===== config.mk =====
export PLATFORM = asap7
export DESIGN_NAME = ps2_scancode_decoder
export DESIGN_NICKNAME = d
export VERILOG_FILES = /design/src/rtl/ps2_scancode_decoder.sv
export SDC_FILE = /design/constraint.sdc
export NUM_CORES = 1
export LEC_CHECK = 0
export BUFFER_PORTS_ARGS = -buffer_cell BUFx2_ASAP7_75t_R
export CAP_MARGIN = 20
export CORE_MARGIN = 1.2
export CORE_UTILIZATION = 30
export CORNER = TC
export DETAILED_ROUTE_END_ITERATION = 7
export SLEW_MARGIN = 20
export SYNTH_ARGS = -nofsm -noshare
export SYNTH_HDL_FRONTEND = slang
export SYNTH_SLANG_ARGS = --single-unit

===== constraint.sdc =====
# times in ps, capacitances in fF
create_clock -name clk -period 370 [get_ports clk]
set_input_delay 74 -clock clk [delete_from_list [all_inputs] [get_ports clk]]
set_output_delay 74 -clock clk [all_outputs]
set_load 1 [all_outputs]

===== src/rtl/ps2_scancode_decoder.sv =====
// ps2_scancode_decoder: PS/2 set-2 scan-code prefix decoder feeding a first-word-fall-through event FIFO
module ps2_scancode_decoder #(
  parameter int FIFO_DEPTH = 4
) (
  input  logic                            clk,
  input  logic                            rst,
  input  logic                            rx_done_tick,
  input  logic [7:0]                      rx_data,
  output logic                            ev_valid,
  input  logic                            ev_ready,
  output logic [7:0]                      ev_code,
  output logic                            ev_extended,
  output logic                            ev_break,
  output logic [$clog2(FIFO_DEPTH+1)-1:0] ev_count,
  output logic                            overflow,
  output logic                            seq_err
);
  localparam int AW = $clog2(FIFO_DEPTH);
  localparam int CW = $clog2(FIFO_DEPTH+1);
  typedef enum logic [2:0] {IDLE, EXT, BRK, EXT_BRK, PAUSE} state_t;
  state_t state_q, state_d;
  logic [2:0] skip_q, skip_d;
  logic emit, e_ext, e_brk, err, seq_err_q;
  logic [7:0] e_code;
  logic b_e0, b_f0, b_e1, ctrl;
  logic [9:0] mem_q [FIFO_DEPTH];
  logic [AW-1:0] wr_q, rd_q;
  logic [CW-1:0] count_q;
  logic overflow_q, full, pop, push_ok;
  assign b_e0 = rx_data == 8'hE0;
  assign b_f0 = rx_data == 8'hF0;
  assign b_e1 = rx_data == 8'hE1;
  assign ctrl = rx_data inside {8'h00, 8'hAA, 8'hEE, 8'hFA, 8'hFC, 8'hFD, 8'hFE, 8'hFF};
  always_comb begin
    state_d = state_q;
    skip_d  = skip_q;
    emit    = 1'b0;
    e_code  = rx_data;
    e_ext   = 1'b0;
    e_brk   = 1'b0;
    err     = 1'b0;
    if (rx_done_tick) begin
      case (state_q)
        IDLE:
          if (b_e0) state_d = EXT;
          else if (b_f0) state_d = BRK;
          else if (b_e1) begin
            state_d = PAUSE;
            skip_d  = 3'd0;
          end else emit = !ctrl;
        EXT:
          if (b_f0) state_d = EXT_BRK;
          else if (!b_e0) begin
            state_d = IDLE;
            err     = b_e1;
            emit    = !b_e1 && !ctrl;
            e_ext   = 1'b1;
          end
        BRK, EXT_BRK: begin
          state_d = IDLE;
          err     = b_e0 || b_f0 || b_e1 || ctrl;
          emit    = !err;
          e_brk   = 1'b1;
          e_ext   = state_q == EXT_BRK;
        end
        PAUSE:
          // Pause bytes are counted blindly; the 7th one closes the sequence
          if (skip_q == 3'd6) begin
            emit    = 1'b1;
            e_code  = 8'h77;
            e_ext   = 1'b1;
            state_d = IDLE;
            skip_d  = 3'd0;
          end else skip_d = skip_q + 3'd1;
        default: state_d = IDLE;
      endcase
    end
  end
  assign full     = count_q == CW'(FIFO_DEPTH);
  assign ev_valid = count_q != '0;
  assign pop      = ev_valid && ev_ready;
  assign push_ok  = emit && (!full || pop);
  always_ff @(posedge clk) begin
    if (rst) begin
      state_q    <= IDLE;
      skip_q     <= 3'd0;
      seq_err_q  <= 1'b0;
      wr_q       <= '0;
      rd_q       <= '0;
      count_q    <= '0;
      overflow_q <= 1'b0;
    end else begin
      state_q    <= state_d;
      skip_q     <= skip_d;
      seq_err_q  <= err;
      wr_q       <= wr_q + AW'(push_ok);
      rd_q       <= rd_q + AW'(pop);
      count_q    <= count_q + CW'(push_ok) - CW'(pop);
      overflow_q <= overflow_q || (emit && !push_ok);
    end
  end
  always_ff @(posedge clk)
    if (push_ok) mem_q[wr_q] <= {e_ext, e_brk, e_code};
  assign ev_code     = ev_valid ? mem_q[rd_q][7:0] : 8'h00;
  assign ev_break    = ev_valid && mem_q[rd_q][8];
  assign ev_extended = ev_valid && mem_q[rd_q][9];
  assign ev_count    = count_q;
  assign overflow    = overflow_q;
  assign seq_err     = seq_err_q;
endmodule


==> results of run 1 <==
[synth_stat cells (all sizes together)]
library cell / count
AOI211: 1
OAI21: 4
NOR2: 6
XOR2: 1
BUF: 20
AOI21: 4
OAI22: 1
AND2: 10
NAND3: 3
AND4: 3
OR5: 1
INV: 43
FA: 1
OR3: 8
OA21: 52
AO221: 1
AND3: 9
NAND2: 77
XNOR2: 3
AO21: 11
DFFHQN: 55
OR2: 6
AO22: 1
AO33: 1
OA211: 22
OR4: 8
[cells by family after synthesis]
kind of cell	share of synthesized area
simple gates	0.2801
compound gates	0.2458
buf+inv	0.08081
flops	0.3735
xor+xnor	0.01494
fa+ha+maj	0.004754
[metrics by stage]
stage	total power (W)	std cells	hold slack [ps]	setup slack (ps)
2_1_floorplan	0.0006435	352	51.93	-11.84
3_3_place_gp	0.0007123	477	54.05	-25.06
5_1_grt	0.0008259	485	30.64	10.77
6_report	0.0007937	485	32.59	19.83
3_5_place_dp	0.0007148	477	54.95	-29.26
4_1_cts	0.0007992	485	31.79	19.47
[metal layers]
metal / up-vias / global-route usage
M2: 1594 / 0.1102
M6: 0 / 0
M5: 0 / 0.01206
M3: 108 / 0.09274
M4: 19 / 0.01990
M1: 1254 / -
M7: - / 0
[path summary, 6_finish.rpt]
check	from	endpoint	slack, ps	depth (start not counted)
worst max-delay path	ev_count[0]	ev_count[2]	20	10
worst min-delay path	rst	skip_q[2]	33	2
worst max register to register	ev_count[0]	ev_count[2]	20	10
worst min register to register	overflow	overflow	54	1
[sequential cells by signal, indices dropped and copies added, names as in the netlist]
signal / cells
overflow: 1
mem_q: 40
rd_q: 2
seq_err: 1
ev_count: 3
wr_q: 2
skip_q: 3
state_q: 3
[power by group through the flow]
| stage | clock network (W) | registers, W | logic [W] |
|---|---|---|---|
| floorplan | 0 | 0.000352 | 0.000291 |
| global placement | 0 | 0.000358 | 0.000355 |
| detailed placement | 0 | 0.000358 | 0.000356 |
| CTS | 0.0000912 | 0.000350 | 0.000358 |
| global route | 0.0000973 | 0.000355 | 0.000374 |
| finish | 0.0000898 | 0.000349 | 0.000355 |
[area by class of cell]
type,count,area share
clock buffer,6,0.01172
sequential,55,0.3222
timing repair buffer,59,0.1028
inverter,43,0.03779
tap,86,0.05038
multi-input combinational,234,0.4710
clock inverter,2,0.004101
[worst max-delay path, delay by kind of cell, from the launching register on]
family                     cells  cell delay [ps]
AOI/OAI and AO/OA              2               55
adders and majority gates      1               24
buffers and inverters          1               23
xor gates and xnor gates       2               69
and+or+nand+nor                4              100
DFF                            1               67
==> summary.md, run 1 <==
| Metric | Value |
|---|---|
| Synth area leader | `DFFHQNx1` |
| Yosys top cell area share | `0.3735` |
| Initial core utilization | `0.3113` |
| Hold Buf Count CTS | `0` |
| Pwr/cell area | `15940 mW/mm2` |
| Post-CTS sizing | `0` |
| Type of origin of the critical path | `register` |
| Vias | `2975` |
| IO buf count | `27` |
| Placed Area | `48.99 um2` |
| DRT M2 WL | `348 um` |
| First-pass GRT wire length | `1300 um` |
| Max VDD drop | `0.002657 V` |
| Crit path DAT | `398 ps` |
| RSZ-0062 raised after global routing | `no` |
| # IOs | `28` |
| Drt wl/cell | `1.652 um` |
| Vias in the first global route | `2750` |
| Synth Register Bits | `55` |
| Period utilisation layout | `0.9464` |
| Slew HR | `0.7628` |
| # clock sinks | `55` |
| Int Power | `0.0005412 W` |
| HP Class | `in -> reg` |
| Worst-Skew Late Latency | `60 ps` |
| M4 WL | `59 um` |
| FMAX | `2856 MHz` |
| Clock share of power | `0.113` |
| Total Wirelength | `801 um` |
| Crit-path max FO | `3` |
| Sequential power share | `0.440` |
| Layout overhead on the synthesized area | `15.93%` |
| Final Instance Area | `49.78 um2` |
| Root buffer cell | `BUFx4` |
| CTS buffer count | `5` |
| Lkg Pwr | `43.53 nW` |
| TNS Setup | `0 ps` |
| Fill cells | `712` |
| Grt total ovfl | `0` |
| Routed Antenna Nets | `0` |
| Multi-input logic area | `23.44 um2` |
| M3 Routed Length | `375 um` |
| CTS tree | `built` |
| Avg Vias per Cell | `6.134` |
| Register area share after synthesis | `0.3735` |
| Cell Area, Synth | `42.94 um2` |
| CP Capture Type | `register` |
| Combinational power share | `0.447` |
| Worst Max-Slew Pin Slew | `75.89 ps` |
| Worst path cell trace | `INVx1, OR4x1, NAND2x1, OR4x2, AO21x2, AO21x2, FAx1, XNOR2x2, XNOR2x2, AND2x2` |
| Drt pass-1 iters | `2` |
| Net Sw Frac | `0.3180` |
| Period minus WS final | `350.2 ps` |
| Overall Global Routing Usage | `0.04826` |
| Routability cong. | `0.5182` |
| Register area | `16.04 um2` |
| Commonest cells after routing, fill and taps aside | `NAND2x1, DFFHQNx1, OA21x2` |
| Detail Placement HPWL | `600 um` |
| DRC violation count after routing | `0` |
| Core Util, Final | `0.3609` |
| Post-CTS Setup Inserts | `0` |
| Final nets | `411` |
| Max incr delay on CP | `67 ps` |
| Share of cells above drive strength 1 | `0.4236` |
| Largest net degree at the start of global routing | `43` |
| Top post-synthesis cells by area | `DFFHQNx1, NAND2x1, OA21x2` |
| Die Y | `14.36 um` |
| Slowest CP cell | `DFFHQNx1` |
| Clock buffer depth | `2` |
| ANT cells | `0` |
| Required @ worst endpoint | `418 ps` |
| Final Hold Viols | `0` |
| Avg Inst Size Synth | `0.1220 um2` |
| Die W | `14.36 um` |
| Psw | `0.0002524 W` |
| Max Used Layer | `M5` |
| Slew Limit Fails | `0` |
| Maxcap violations | `0` |
| Std cell rows | `43` |
| Syn Inst Count | `352` |
| Commonest non-fill, non-tap cell in the layout | `NAND2x1` |
| Clk_skew | `4.228 ps` |
| Critical path type | `reg -> reg` |
| Status | `finished, final reports clean` |
| Setup violators final | `0` |
| Warnings from Yosys | `1` |
| Worst-path clk slew | `30 ps` |
| Core area | `137.9 um2` |
| CTS HTree Levels | `2` |
| Die Area | `206.3 um2` |
| Post-synthesis net count | `365` |
| Library cells used by synthesis | `32` |
| Detailed Route Iter0 Violations | `69` |
(Power assumes the default switching activity.)
==> run 2: changes to the inputs <==
ABC_AREA = 1   (was unset)
TNS_END_PERCENT = 20   (was unset)
==> summary.md, run 2 <==
| Metric | Value |
|---|---|
| Routability cong. | `0.5185 (was 0.5182)` |
| Combinational power share | `0.464 (was 0.447)` |
| Post-CTS sizing | `0 (unchanged)` |
| Status | `finished, final reports clean (unchanged)` |
| RSZ-0062 raised after global routing | `no (unchanged)` |
| IO buf count | `27 (unchanged)` |
| Commonest cells after routing, fill and taps aside | `OAI21x1, INVx1, DFFHQNx1 (was NAND2x1, DFFHQNx1, OA21x2)` |
| Max incr delay on CP | `60 ps (was 67 ps)` |
| Root buffer cell | `BUFx4 (unchanged)` |
| Clock share of power | `0.129 (was 0.113)` |
| Routed Antenna Nets | `0 (unchanged)` |
| M3 GRT Util | `0.1047 (was 0.09274)` |
| Library cells used by synthesis | `32 (unchanged)` |
| Synth Flop Type | `DFFHQNx1 (unchanged)` |
| Grt total ovfl | `0 (unchanged)` |
| Setup violators final | `0 (unchanged)` |
| Total Wirelength | `905 um (was 801 um)` |
| FF-to-FF Start | `state_q[2] (was ev_count[0])` |
| Commonest cells in the netlist | `OAI21x1, INVx1, DFFHQNx1, AO21x1, NOR2x1 (was NAND2x1, DFFHQNx1, OA21x2, INVx1, OA211x2)` |
| # clock sinks | `55 (unchanged)` |
| Final Instance Area | `55.74 um2 (was 49.78 um2)` |
| Std cell rows | `46 (was 43)` |
| HP Class | `in -> reg (unchanged)` |
| Hold Crit Endpoint | `overflow (was skip_q[2])` |
| Warnings from Yosys | `1 (unchanged)` |
| Worst path cell trace | `INVx1, BUFx6f, AO21x1, AO21x1, AOI21x1, BUFx2 (was INVx1, OR4x1, NAND2x1, OR4x2, AO21x2, AO21x2, FAx1, XNOR2x2, XNOR2x2, AND2x2)` |
| DRC violation count after routing | `0 (unchanged)` |
| Avg Inst Size Synth | `0.1176 um2 (was 0.1220 um2)` |
| Max VDD drop | `0.002869 V (was 0.002657 V)` |
| Detailed Route Iter0 Violations | `21 (was 69)` |
| Pwr/cell area | `13820 mW/mm2 (was 15940 mW/mm2)` |
| Detail Placement HPWL | `679.1 um (was 600 um)` |
| Placed Area | `54.68 um2 (was 48.99 um2)` |
| Psw | `0.0003048 W (was 0.0002524 W)` |
| CTS tree | `built (unchanged)` |
| CP most frequent cell | `AO21x1` |
| Largest net degree at the start of global routing | `25 (was 43)` |
| Fill cells | `755 (was 712)` |
| Path depth of the worst reg2reg path | `10 (unchanged)` |
| Vias in the first global route | `3209 (was 2750)` |
| Crit-path max FO | `12 (was 3)` |
| FMAX | `2804 MHz (was 2856 MHz)` |
| GR peak layer | `M2 (unchanged)` |
| Drt pass-1 iters | `3 (was 2)` |
| R2r endpoint | `mem_q[1][1] (was ev_count[2])` |
| Drt wl/cell | `1.631 um (was 1.652 um)` |
| Yosys top cell area share | `0.3318 (was 0.3735)` |
| Max reg flops | `40 (unchanged)` |
| Die W | `15.09 um (was 14.36 um)` |
| Layout overhead on the synthesized area | `15.32% (was 15.93%)` |
| Buf/Inv on CP | `3 (was 1)` |
| Required @ worst endpoint | `296 ps (was 418 ps)` |
| Net Sw Frac | `0.3958 (was 0.3180)` |
| Critical path type | `reg -> out (was reg -> reg)` |
| Async set-reset flop share out of synthesis | `0 (unchanged)` |
| Min Hold Slack | `34.06 ps (was 32.59 ps)` |
| Die Area | `227.8 um2 (was 206.3 um2)` |
| M2 Use GR | `0.1178 (was 0.1102)` |
| Worst-Skew Late Latency | `62 ps (was 60 ps)` |
| Adder-cell area share of the yosys netlist | `0.004223 (was 0.004754)` |
| Reg with most FFs | `mem_q (unchanged)` |
| # IOs | `28 (unchanged)` |
| Core area | `156.9 um2 (was 137.9 um2)` |
| Worst-path clk slew | `35 ps (was 30 ps)` |
| Simple-gate share of the synthesized area | `0.1910 (was 0.2801)` |
| Final Hold Viols | `0 (unchanged)` |
| Largest family of logic cells by synthesized area | `compound AO/OA/AOI/OAI gates (was simple AND/OR/NAND/NOR gates)` |
| GR Layer Usage M4 | `0.01248 (was 0.01990)` |
| Compound-Gate Fraction of Synth Area | `0.3551 (was 0.2458)` |
| Synth Register Bits | `55 (unchanged)` |
| Slew HR | `0.5868 (was 0.7628)` |
| Vias | `3381 (was 2975)` |
| Hold Path Origin | `ev_ready (was rst)` |
| Overall Global Routing Usage | `0.05073 (was 0.04826)` |
| Worst Max-Slew Pin Slew | `132.2 ps (was 75.89 ps)` |
| Syn Inst Count | `411 (was 352)` |
| Top post-synthesis cells by area | `DFFHQNx1, OAI21x1, AO21x1 (was DFFHQNx1, NAND2x1, OA21x2)` |
| Crit path DAT | `283 ps (was 398 ps)` |
| Setup slack, reg-to-reg | `47 ps (was 20 ps)` |
| Most common cell in the netlist | `OAI21x1 (was NAND2x1)` |
| ANT cells | `0 (unchanged)` |
| Hold Buf Count CTS | `0 (unchanged)` |
| CTS HTree Levels | `2 (unchanged)` |
| Crit path max-delay family | `buffers and inverters (was simple AND/OR/NAND/NOR gates)` |
| Commonest non-fill, non-tap cell in the layout | `OAI21x1 (was NAND2x1)` |
| Maxcap violations | `0 (unchanged)` |
| Post-synthesis net count | `424 (was 365)` |
| Avg Vias per Cell | `6.092 (was 6.134)` |
| Period minus WS final | `356.6 ps (was 350.2 ps)` |
| Type of origin of the critical path | `register (unchanged)` |
| Slew Limit Fails | `0 (unchanged)` |
| CP Capture Type | `output pin (was register)` |
| Clock buffer depth | `2 (unchanged)` |
| Cell Area, Synth | `48.33 um2 (was 42.94 um2)` |
| Synth area leader | `DFFHQNx1 (unchanged)` |
| First-pass GRT wire length | `1513 um (was 1300 um)` |
| Slowest CP cell | `DFFHQNx1 (unchanged)` |
| Share of cells above drive strength 1 | `0.2289 (was 0.4236)` |
| Register area share after synthesis | `0.3318 (was 0.3735)` |
| Initial core utilization | `0.3080 (was 0.3113)` |
| Final nets | `475 (was 411)` |
| Int Power | `0.0004653 W (was 0.0005412 W)` |
| XOR/XNOR Fraction of Synth Area | `0.003318 (was 0.01494)` |
| Period utilisation layout | `0.9638 (was 0.9464)` |
| Lkg Pwr | `47.52 nW (was 43.53 nW)` |
| CTS buffer count | `5 (unchanged)` |
| Die Y | `15.09 um (was 14.36 um)` |
| Post-CTS Setup Inserts | `0 (unchanged)` |
| Clk_skew | `5.165 ps (was 4.228 ps)` |
| Hold Path Cell Cnt | `3 (was 2)` |
| Sequential power share | `0.407 (was 0.440)` |
-- run 2: changes by cell type in the layout (fill, tap and decap cells not counted), moves of 18 or more --
cell | before | now
NAND2x1 | 77 | 30
OA211x2 | 22 | 4
NOR2x1 | 6 | 31
AO21x1 | 8 | 48
OAI21x1 | 4 | 77
OA21x2 | 52 | 7
INVx1 | 43 | 74
-- run 2: metal layers --
layer / wire length (um) / vias up
M7: 0 / -
M6: 0 / 0
M5: 15 / 0
M4: 54 / 19
M3: 455 / 118
M2: 379 / 1819
M1: - / 1425
-- run 2: area by class of cell --
type / instances / area (um2) / share of cell area
clock inverters: 3 / 0.5540 / 0.009940
clock buffers: 5 / 0.5103 / 0.009155
flip-flops and latches: 55 / 16.04 / 0.2877
repair buffers: 64 / 5.613 / 0.1007
inverters: 78 / 3.587 / 0.06435
well taps: 92 / 2.683 / 0.04813
multi-input cells: 258 / 26.75 / 0.4800
-- run 2: cell families after synthesis --
logic type / Yosys count
AOI/OAI and AO/OA: 159
xor gates and xnor gates: 1
adders and majority gates: 1
buffers and inverters: 98
DFF: 55
and+or+nand+nor: 97
-- run 2: power by group through the flow --
| stage | combinational [W] | sequential (W) | clock, W |
|---|---|---|---|
| detailed placement | 0.000363 | 0.000323 | 0 |
| finish | 0.000357 | 0.000314 | 0.0000993 |
| CTS | 0.000364 | 0.000314 | 0.000100 |
| global placement | 0.000359 | 0.000322 | 0 |
| global route | 0.000381 | 0.000317 | 0.000105 |
| floorplan | 0.000291 | 0.000321 | 0 |
-- run 2: worst min-delay path: stages --
cell     delay [ps]
BUFx2            15
OR4x1            17
AOI21x1           9
-- run 2: worst max-delay path by stage --
stage	start	depth (start not counted)	slack, ps	to
2_1_floorplan	rx_data[5]	13	13	ev_count[2]
3_3_place_gp	rx_data[6]	15	-2	ev_count[2]
3_5_place_dp	rx_data[6]	15	-7	ev_count[2]
4_1_cts	rd_q[0]	6	11	ev_code[4]
5_1_grt	rd_q[0]	6	0.7	ev_code[4]
6_report	rd_q[0]	6	13	ev_code[7]
-- run 2: metrics by stage --
stage | instances | setup TNS (ps) | util | setup slack [ps] | total power, W
after floorplan | 411 | 0 | - | 13.00 | 0.0006113
after global placement | 547 | -1.979 | 0.3484 | -1.979 | 0.0006813
after detailed placement | 547 | -7.191 | 0.3484 | -7.191 | 0.0006862
after CTS | 555 | 0 | 0.3552 | 11.35 | 0.0007778
after global routing | 555 | 0 | 0.3552 | 0.6948 | 0.0008041
final | 555 | 0 | 0.3552 | 13.38 | 0.0007701
==> run 3: changes to the inputs <==
BUFFER_PORTS_ARGS = unset   (was -buffer_cell BUFx2_ASAP7_75t_R)
DONT_BUFFER_PORTS = 1   (was unset)
SKIP_CTS_REPAIR_TIMING = 1   (was unset)
==> summary.md, run 3 (synthesized netlist as in run 2, its figures left out) <==
| Metric | Value |
|---|---|
| Period utilisation layout | `0.9391 (was 0.9638)` |
| Register area | `16.04 um2 (unchanged)` |
| Period minus WS final | `347.5 ps (was 356.6 ps)` |
| Routability cong. | `0.5424 (was 0.5185)` |
| M4 WL | `78 um (was 54 um)` |
| Vias in the first global route | `3009 (was 3209)` |
| Hold Path Cell Cnt | `2 (was 3)` |
| Worst-Skew Late Latency | `63 ps (was 62 ps)` |
| Status | `finished, final reports clean (unchanged)` |
| First-pass GRT wire length | `1483 um (was 1513 um)` |
| Die Area | `227.8 um2 (unchanged)` |
| Type of origin of the critical path | `register (unchanged)` |
| Maxcap violations | `0 (unchanged)` |
| ANT cells | `0 (unchanged)` |
| Die W | `15.09 um (unchanged)` |
| Final Hold Viols | `0 (unchanged)` |
| Detail Placement HPWL | `675 um (was 679.1 um)` |
| Largest net degree at the start of global routing | `25 (unchanged)` |
| HP Class | `in -> reg (unchanged)` |
| DRT M2 WL | `385 um (was 379 um)` |
| Die Y | `15.09 um (unchanged)` |
| CTS buffer count | `5 (unchanged)` |
| Path depth of the worst reg2reg path | `10 (unchanged)` |
| Clk_skew | `5.229 ps (was 5.165 ps)` |
| Layout overhead on the synthesized area | `6.968% (was 15.32%)` |
| Crit path DAT | `273 ps (was 283 ps)` |
| Drt pass-1 iters | `2 (was 3)` |
| Routed Antenna Nets | `0 (unchanged)` |
| IO buf count | `0 (was 27)` |
| FF-to-FF Start | `state_q[2] (unchanged)` |
| Multi-input logic area | `26.75 um2 (unchanged)` |
| Worst Max-Slew Pin Slew | `165.2 ps (was 132.2 ps)` |
| Worst Setup EP | `ev_code[5] (was ev_code[7])` |
| CP Capture Type | `output pin (unchanged)` |
| Root buffer cell | `BUFx4 (unchanged)` |
| Lkg Pwr | `41.69 nW (was 47.52 nW)` |
| Min Hold Slack | `12.96 ps (was 34.06 ps)` |
| TNS Setup | `0 ps (unchanged)` |
| M3 Routed Length | `450 um (was 455 um)` |
| R2r endpoint | `ev_count[2] (was mem_q[1][1])` |
| Total Wirelength | `936 um (was 905 um)` |
| Max VDD drop | `0.002869 V (about the same)` |
| Pwr/cell area | `14120 mW/mm2 (was 13820 mW/mm2)` |
| DRC violation count after routing | `0 (unchanged)` |
| Worst setup path startpoint | `rd_q[0] (unchanged)` |
| Max Used Layer | `M5 (unchanged)` |
| Commonest cells after routing, fill and taps aside | `OAI21x1, INVx1, DFFHQNx1 (unchanged)` |
| Slew HR | `0.4837 (was 0.5868)` |
| Grt total ovfl | `0 (unchanged)` |
| Std cell rows | `46 (unchanged)` |
| CTS tree | `built (unchanged)` |
| RSZ-0062 raised after global routing | `no (unchanged)` |
| Share of cells above drive strength 1 | `0.1356 (was 0.2289)` |
| # IOs | `28 (unchanged)` |
| Critical path type | `reg -> out (unchanged)` |
| CTS HTree Levels | `2 (unchanged)` |
| Initial core utilization | `0.3080 (unchanged)` |
| Drt wl/cell | `1.853 um (was 1.631 um)` |
| Avg Vias per Cell | `6.527 (was 6.092)` |
| Setup slack, reg-to-reg | `31 ps (was 47 ps)` |
| Crit-path max FO | `22 (was 12)` |
| Slew Limit Fails | `0 (unchanged)` |
| FMAX | `2878 MHz (was 2804 MHz)` |
| Fill cells | `727 (was 755)` |
| Clock buffer depth | `2 (unchanged)` |
| Overall Global Routing Usage | `0.05187 (was 0.05073)` |
| Core area | `156.9 um2 (unchanged)` |
| Final nets | `425 (was 475)` |
| Commonest non-fill, non-tap cell in the layout | `OAI21x1 (unchanged)` |
| Setup violators final | `0 (unchanged)` |
| Detailed Route Iter0 Violations | `27 (was 21)` |
| Reg with most FFs | `mem_q (unchanged)` |
| Worst-path clk slew | `33 ps (was 35 ps)` |
| Max reg flops | `40 (unchanged)` |
| # clock sinks | `55 (unchanged)` |
| Vias | `3296 (was 3381)` |
| Required @ worst endpoint | `296 ps (about the same)` |
| Hold Path Origin | `rst (was ev_ready)` |
[run 3: metrics by stage]
step | total power (W) | setup WS, ps | cells | utilization | instance area, um2
after floorplan | 0.0006113 | 13.00 | 411 | - | 48.33
after global placement | 0.0006414 | 6.637 | 496 | 0.3210 | 50.37
after detailed placement | 0.0006462 | 0.2540 | 496 | 0.3210 | 50.37
after CTS | 0.0007383 | 18.17 | 504 | 0.3290 | 51.63
after global routing | 0.0007622 | 6.646 | 505 | 0.3294 | 51.70
final | 0.0007299 | 22.54 | 505 | 0.3294 | 51.70
[run 3: worst min path at each step]
stage                 endpoint  slack, ps
floorplan             overflow         52
global placement      overflow         53
detailed placement    overflow         53
CTS                   overflow         -5
global route        state_q[1]         10
finish              state_q[1]         13
[run 3: final cells by class]
cell class,count,share of cell area
multi-input cells,258,0.5175
flip-flops and latches,55,0.3102
inverters,78,0.06937
well taps,92,0.05189
repair buffers,14,0.02679
clock inverters,3,0.01438
clock buffers,5,0.009870
[run 3: critical path, stage by stage (launching register included)]
cell	delay [ps]
DFFHQNx1	59
INVx1	65
AO21x1	44
AO21x1	25
AOI21x1	17
[run 3: power by group]
part	total, W	leakage (nW)	internal (W)	switching [W]
Sequential	0.000314	12.4	0.000281	0.0000337
Combinational	0.000318	28.2	0.000123	0.000195
Clock	0.0000978	1.08	0.0000314	0.0000664
[run 3: layer usage]
layer	GRT usage	up-vias
M7	0	-
M6	0	0
M1	-	1325
M4	0.01907	23
M3	0.1048	143
M2	0.1160	1805
M5	0.01120	0
